## config.mk

```make
export PLATFORM = ihp-sg13g2
export DESIGN_NAME = arf_rename_file
export DESIGN_NICKNAME = d
export VERILOG_FILES = /design/src/rtl/arf_rename_file.sv
export SDC_FILE = /design/constraint.sdc
export NUM_CORES = 2
export LEC_CHECK = 0
export BUFFER_PORTS_ARGS = -buffer_cell sg13g2_buf_2
export CAP_MARGIN = 20
export CELL_PAD_IN_SITES_DETAIL_PLACEMENT = 1
export CELL_PAD_IN_SITES_GLOBAL_PLACEMENT = 1
export CORE_ASPECT_RATIO = 0.75
export CORE_MARGIN = 20
export CORE_UTILIZATION = 46
export CTS_CLUSTER_DIAMETER = 150
export DETAILED_ROUTE_END_ITERATION = 7
export PLACE_DENSITY = 0.83
export SYNTH_ARGS = -nofsm -noshare
export SYNTH_HDL_FRONTEND = slang
export SYNTH_SLANG_ARGS = --single-unit
```

## constraint.sdc

```tcl
create_clock -name clk -period 16.6 [get_ports clk]
set_input_delay 1.66 -clock clk [delete_from_list [all_inputs] [get_ports clk]]
set_output_delay 1.66 -clock clk [all_outputs]
set_load 0.02 [all_outputs]
```

## src/rtl/arf_rename_file.sv

```systemverilog
// Architectural register file with RRF rename-tag manager: allocates tags from a
// circular free list, captures CDB results, and retires committed values and tags.
module arf_rename_file #(
    parameter int DATA_W  = 16,
    parameter int TAG_W   = 5,
    parameter int NUM_RRF = 32,
    parameter int NUM_ARF = 8
) (
    input  logic              clk,
    input  logic              rst,
    input  logic              alloc_req_0,
    input  logic [2:0]        alloc_arf_0,
    input  logic              alloc_req_1,
    input  logic [2:0]        alloc_arf_1,
    output logic              alloc_gnt,
    output logic [TAG_W-1:0]  alloc_tag_0,
    output logic [TAG_W-1:0]  alloc_tag_1,
    input  logic [2:0]        rd_arf_0,
    input  logic [2:0]        rd_arf_1,
    output logic [DATA_W-1:0] rd_data_0,
    output logic [DATA_W-1:0] rd_data_1,
    output logic [TAG_W-1:0]  rd_tag_0,
    output logic [TAG_W-1:0]  rd_tag_1,
    output logic              rd_ready_0,
    output logic              rd_ready_1,
    input  logic              cdb_valid_0,
    input  logic [TAG_W-1:0]  cdb_tag_0,
    input  logic [DATA_W-1:0] cdb_data_0,
    input  logic              cdb_valid_1,
    input  logic [TAG_W-1:0]  cdb_tag_1,
    input  logic [DATA_W-1:0] cdb_data_1,
    input  logic              arf_valid_0,
    input  logic [2:0]        arf_dest_0,
    input  logic [DATA_W-1:0] arf_value_0,
    input  logic [TAG_W-1:0]  commit_tag_0,
    input  logic              arf_valid_1,
    input  logic [2:0]        arf_dest_1,
    input  logic [DATA_W-1:0] arf_value_1,
    input  logic [TAG_W-1:0]  commit_tag_1,
    output logic [TAG_W:0]    free_count,
    output logic              fl_err
);
    localparam int CNT_W = TAG_W + 1;

    logic [DATA_W-1:0] arf_value_q [NUM_ARF];
    logic [DATA_W-1:0] arf_value_d [NUM_ARF];
    logic              arf_busy_q  [NUM_ARF];
    logic              arf_busy_d  [NUM_ARF];
    logic [TAG_W-1:0]  arf_tag_q   [NUM_ARF];
    logic [TAG_W-1:0]  arf_tag_d   [NUM_ARF];
    logic              rrf_valid_q [NUM_RRF];
    logic              rrf_valid_d [NUM_RRF];
    logic [DATA_W-1:0] rrf_data_q  [NUM_RRF];
    logic [DATA_W-1:0] rrf_data_d  [NUM_RRF];
    logic [TAG_W-1:0]  fl_q        [NUM_RRF];
    logic [TAG_W-1:0]  fl_d        [NUM_RRF];
    logic [TAG_W-1:0]  rd_ptr_q, rd_ptr_d, wr_ptr_q, wr_ptr_d;
    logic [CNT_W-1:0]  free_count_q, free_count_d;
    logic              fl_err_q, fl_err_d;

    logic [1:0]        need;
    logic [TAG_W-1:0]  alloc_idx_1;
    logic              do_alloc;

    // Grant uses only the registered count: tags freed this cycle are not reusable yet.
    assign need        = 2'(alloc_req_0) + 2'(alloc_req_1);
    assign alloc_idx_1 = rd_ptr_q + TAG_W'(alloc_req_0);
    assign alloc_tag_0 = fl_q[rd_ptr_q];
    assign alloc_tag_1 = fl_q[alloc_idx_1];
    assign alloc_gnt   = (CNT_W'(need) <= free_count_q);
    assign do_alloc    = alloc_gnt && (need != 2'd0);
    assign free_count  = free_count_q;
    assign fl_err      = fl_err_q;

    always_comb begin
        arf_value_d  = arf_value_q;
        arf_busy_d   = arf_busy_q;
        arf_tag_d    = arf_tag_q;
        rrf_valid_d  = rrf_valid_q;
        rrf_data_d   = rrf_data_q;
        fl_d         = fl_q;
        fl_err_d     = fl_err_q;
        rd_ptr_d     = do_alloc ? rd_ptr_q + TAG_W'(need) : rd_ptr_q;
        wr_ptr_d     = wr_ptr_q;
        free_count_d = free_count_q - (do_alloc ? CNT_W'(need) : '0);

        // Port 1 is applied first so port 0 overrides it on a shared tag.
        if (cdb_valid_1) begin
            rrf_data_d[cdb_tag_1]  = cdb_data_1;
            rrf_valid_d[cdb_tag_1] = 1'b1;
        end
        if (cdb_valid_0) begin
            rrf_data_d[cdb_tag_0]  = cdb_data_0;
            rrf_valid_d[cdb_tag_0] = 1'b1;
        end

        if (arf_valid_0) begin
            arf_value_d[arf_dest_0] = arf_value_0;
            if (arf_busy_q[arf_dest_0] && arf_tag_q[arf_dest_0] == commit_tag_0)
                arf_busy_d[arf_dest_0] = 1'b0;
            if (free_count_d == CNT_W'(NUM_RRF)) begin
                fl_err_d = 1'b1;
            end else begin
                fl_d[wr_ptr_d] = commit_tag_0;
                wr_ptr_d       = wr_ptr_d + TAG_W'(1);
                free_count_d   = free_count_d + CNT_W'(1);
            end
        end
        if (arf_valid_1) begin
            arf_value_d[arf_dest_1] = arf_value_1;
            if (arf_busy_q[arf_dest_1] && arf_tag_q[arf_dest_1] == commit_tag_1)
                arf_busy_d[arf_dest_1] = 1'b0;
            if (free_count_d == CNT_W'(NUM_RRF)) begin
                fl_err_d = 1'b1;
            end else begin
                fl_d[wr_ptr_d] = commit_tag_1;
                wr_ptr_d       = wr_ptr_d + TAG_W'(1);
                free_count_d   = free_count_d + CNT_W'(1);
            end
        end

        // Allocation last: its busy/tag and valid-clear take priority over commit and CDB.
        if (do_alloc && alloc_req_0) begin
            arf_busy_d[alloc_arf_0]  = 1'b1;
            arf_tag_d[alloc_arf_0]   = alloc_tag_0;
            rrf_valid_d[alloc_tag_0] = 1'b0;
        end
        if (do_alloc && alloc_req_1) begin
            arf_busy_d[alloc_arf_1]  = 1'b1;
            arf_tag_d[alloc_arf_1]   = alloc_tag_1;
            rrf_valid_d[alloc_tag_1] = 1'b0;
        end
    end

    always_ff @(posedge clk or posedge rst) begin
        if (rst) begin
            for (int i = 0; i < NUM_ARF; i++) begin
                arf_value_q[i] <= '0;
                arf_busy_q[i]  <= 1'b0;
                arf_tag_q[i]   <= '0;
            end
            for (int i = 0; i < NUM_RRF; i++) begin
                rrf_valid_q[i] <= 1'b0;
                rrf_data_q[i]  <= '0;
                fl_q[i]        <= TAG_W'(i);
            end
            rd_ptr_q     <= '0;
            wr_ptr_q     <= '0;
            free_count_q <= CNT_W'(NUM_RRF);
            fl_err_q     <= 1'b0;
        end else begin
            arf_value_q  <= arf_value_d;
            arf_busy_q   <= arf_busy_d;
            arf_tag_q    <= arf_tag_d;
            rrf_valid_q  <= rrf_valid_d;
            rrf_data_q   <= rrf_data_d;
            fl_q         <= fl_d;
            rd_ptr_q     <= rd_ptr_d;
            wr_ptr_q     <= wr_ptr_d;
            free_count_q <= free_count_d;
            fl_err_q     <= fl_err_d;
        end
    end

    // Operand lookup sees registered state only; a CDB result shows up one cycle later.
    for (genvar gi = 0; gi < 2; gi++) begin : g_rd
        logic [2:0]        idx;
        logic [DATA_W-1:0] data;
        logic              ready;
        assign idx = (gi == 0) ? rd_arf_0 : rd_arf_1;
        always_comb begin
            data  = '0;
            ready = 1'b0;
            if (!arf_busy_q[idx]) begin
                data  = arf_value_q[idx];
                ready = 1'b1;
            end else if (rrf_valid_q[arf_tag_q[idx]]) begin
                data  = rrf_data_q[arf_tag_q[idx]];
                ready = 1'b1;
            end
        end
    end

    assign rd_data_0  = g_rd[0].data;
    assign rd_data_1  = g_rd[1].data;
    assign rd_ready_0 = g_rd[0].ready;
    assign rd_ready_1 = g_rd[1].ready;
    assign rd_tag_0   = arf_tag_q[rd_arf_0];
    assign rd_tag_1   = arf_tag_q[rd_arf_1];
endmodule

```

==> impl_metrics.env <==
export IMPL_run_status="finished, violations left"
export IMPL_violations="fanout limit"
export IMPL_antenna_cells=0
export IMPL_htreeDepth=5
export IMPL_clockBufferDepth=4
export IMPL_grt_pass1_vias=58300
export IMPL_post_drt_via_cell_ratio=7.99
export IMPL_crit_path_frequent_cell="buf_1"
export IMPL_power_total_mw=10.7
export IMPL_drt_pre_antenna_iters=5
export IMPL_grt_setup_unrepaired="false"
export IMPL_vias=59000
export IMPL_cts_hold_buf=0
export IMPL_place_gp_congestion=0.591
export IMPL_grt_pass1_wl_mm=509
export IMPL_clockRootBuffer="buf_16"
export IMPL_cp_slowest_cell="a21oi_1"
export IMPL_num_tap_cells=0
export IMPL_synth_area_leaders="dfrbpq_1 39%, mux4_1 13%, o21ai_1 7.2%"
export IMPL_die_height_um=468
export IMPL_routed_wl_mm=359
export IMPL_p_clk_frac=0.220
export IMPL_dp_hpwl_mm=278
export IMPL_dp_cells=7211
export IMPL_dieArea_mm2=0.285
export IMPL_worstSetupPathType="in2out"
export IMPL_hold_violations=0
export IMPL_reg2reg_depth=13
export IMPL_ant_nets=0
export IMPL_fmax_mhz=132
export IMPL_cp_arrival_ns=5.94
export IMPL_port_buffers=171
export IMPL_rows=112
export IMPL_max_vdd_ir_drop_uv=1860
export IMPL_cp_end_kind="primary output"
export IMPL_power_leakage_nw=7560
export IMPL_cts_tree="done"
export IMPL_synth_seq_cells=897
export IMPL_finalCritPeriodShare=0.458
export IMPL_nNetsFinal=7485
export IMPL_cts_resized=0
export IMPL_critPathMaxFanout=8
export IMPL_start_kind="input pin"
export IMPL_cts_buffers=162
export IMPL_syn_to_final_growth_pct=7.28
export IMPL_path_cells="buf_2, buf_1, mux4_1, a21oi_1, inv_2, buf_1, buf_1, buf_1, buf_1, buf_1, buf_1, mux2_1, a221oi_1, o21ai_1, buf_2"
export IMPL_max_slew_margin=0.605
export IMPL_drt_iter0_drc=5044
export IMPL_syn_area_per_cell_um2=15.9
export IMPL_worstHoldPathCells=2
export IMPL_grt_overflow_total=0
export IMPL_syn_num_nets=7185
export IMPL_synthCells=7075
export IMPL_period_minus_slack_ns=7.60
export IMPL_crit_cells=15
export IMPL_p_switching_mw=3.49
export IMPL_antenna_found_initial=0
export IMPL_cts_sinks=897
export IMPL_synth_top_area_frac=0.392
export IMPL_pwr_density_cell_mw_per_mm2=88.8
export IMPL_insertion_delay_ns=0.44
export IMPL_path_buf_inv=10
export IMPL_yosysWarnings=1
export IMPL_swShare=0.326
export IMPL_seqPwrFrac=0.397
export IMPL_hp_class="reg2reg"
export IMPL_setup_ws_ns=9.00
export IMPL_initial_core_util=0.465
export IMPL_drv_fanout=1
export IMPL_synth_top_cell_by_area="dfrbpq_1"
export IMPL_skew_ns=0.0289
export IMPL_ys_types=40
export IMPL_critPathRequiredTime_ns=14.94
export IMPL_coreArea_mm2=0.241
export IMPL_drive_above_1_share=0.0510
export IMPL_p_int_mw=7.19
export IMPL_clkTransAtPathRegs_ns=0.03
export IMPL_netlist_area_mm2=0.112
export IMPL_finalMaxSlewViolations=0
export IMPL_layoutNonFillerInstCount=7390
export IMPL_ys_seq_area_frac=0.392
export IMPL_drcViolationCount=0
export IMPL_final_util=0.499
export IMPL_combPwrFrac=0.383
export IMPL_crit_family="buffers and inverters"
export IMPL_ios=172
export IMPL_cap_violations=0
export IMPL_filler_cell_count=16000
export IMPL_grt_usage=0.157
export IMPL_die_w_um=610
export IMPL_grt_max_degree=17
export IMPL_setup_viol=0
export IMPL_postCtsSetupRepairBufs=0
export IMPL_wire_per_inst_um=48.5
export IMPL_worst_slew_pin_slew_ns=0.990
export IMPL_dpl_worst_slack_ns=9.15
export IMPL_finalSetupTns_ns=0
export IMPL_max_stage_delay_ns=0.42
## worst paths after layout
check	from	slack, ns	endpoint
setup / recovery	rd_arf_1[0]	9.00	rd_data_1[9]
hold / removal	fl_q[21]	0.30	fl_q[21]
setup reg to reg	rd_ptr_q[0]	13.20	rrf_valid_q[1]
hold reg to reg	fl_q[21]	0.30	fl_q[21]
max in group asynchronous	rst	12.95	rrf_data_q[471]
min in group asynchronous	rst	1.70	fl_q[108]
## state kept, by name (all words and copies together), names as in the netlist
register / cells
fl_q: 160
rd_ptr_q: 5
arf_value_q: 128
arf_tag_q: 40
arf_busy_q: 8
rrf_valid_q: 32
free_count: 6
wr_ptr_q: 5
rrf_data_q: 512
fl_err: 1
## cells in the mapped netlist (all sizes together)
cell type and instances:
or2 21, dfrbpq 897, nand2 833, mux4 390, and3 9, and2 64
nand3 86, buf 969, nor2 362, nand4 30, a21oi 834, or3 9
nor3 77, and4 8, inv 174, nand2b 78, o21ai 885, xnor2 31
a21o 84, nor4 24, nor2b 672, nand3b 26, a22oi 151, mux2 283
a221oi 70, xor2 5, or4 3
## tightest hold or removal path, delay by kind of cell, from the launching register on
kind	cells	cell delay (ns)
DFF	1	0.18
and+or+nand+nor	2	0.08
## power groups by stage
| stage | sequential, mW | combinational [mW] | clock [mW] |
|---|---|---|---|
| after floorplan | 4.07 | 2.98 | 0 |
| after global placement | 4.20 | 3.81 | 0 |
| after detailed placement | 4.22 | 3.92 | 0 |
| after CTS | 4.22 | 3.98 | 2.31 |
| after global routing | 4.28 | 4.27 | 2.40 |
| final | 4.24 | 4.09 | 2.34 |
## metrics by stage
stage / hold WS (ns) / cell area (um^2)
2_1_floorplan: 0.265 / 112000
3_3_place_gp: 0.286 / 112000
3_5_place_dp: 0.285 / 112000
4_1_cts: 0.293 / 120000
5_1_grt: 0.303 / 120000
6_report: 0.298 / 120000
## placed cells by master (no fill, tap or decap), types with 86 or more instances in the layout
cell type and n:
inv_1 170, mux4_1 390, a21oi_1 832, dfrbpq_1 897, o21ai_1 885, mux2_1 283
nor2_1 357, nand3_1 86, buf_16 178, nor2b_1 671, buf_2 171, buf_1 934
a22oi_1 151, nand2_1 833
## routing by layer
metal / wire length, um / vias up / track usage
Metal1: - / 26300 / -
Metal2: 158000 / 29100 / 0.352
Metal4: 29200 / 208 / 0.0163
Metal5: 4070 / - / 0.00447
Metal3: 167000 / 3405 / 0.264
## cell families (layout without fill, tap and decap cells)
family / Yosys count / after routing / synth area share
AOI/OAI and AO/OA: 2024 / 2024 / 0.172
xor gates and xnor gates: 36 / 36 / 0.00466
buffers and inverters: 1143 / 1458 / 0.0820
DFF: 897 / 897 / 0.392
muxes: 673 / 673 / 0.178
and+or+nand+nor: 2302 / 2302 / 0.171
## area by class of cell
type / count / area, um^2 / area share
inverters: 174 / 956 / 0.00795
repair buffers: 1105 / 8330 / 0.0692
flip-flops and latches: 897 / 43900 / 0.365
clock inverters: 1 / 5.44 / 0.0000452
multi-input cells: 5035 / 59000 / 0.490
clock buffers: 178 / 8070 / 0.0671
Power figures use the tool's default switching activity.
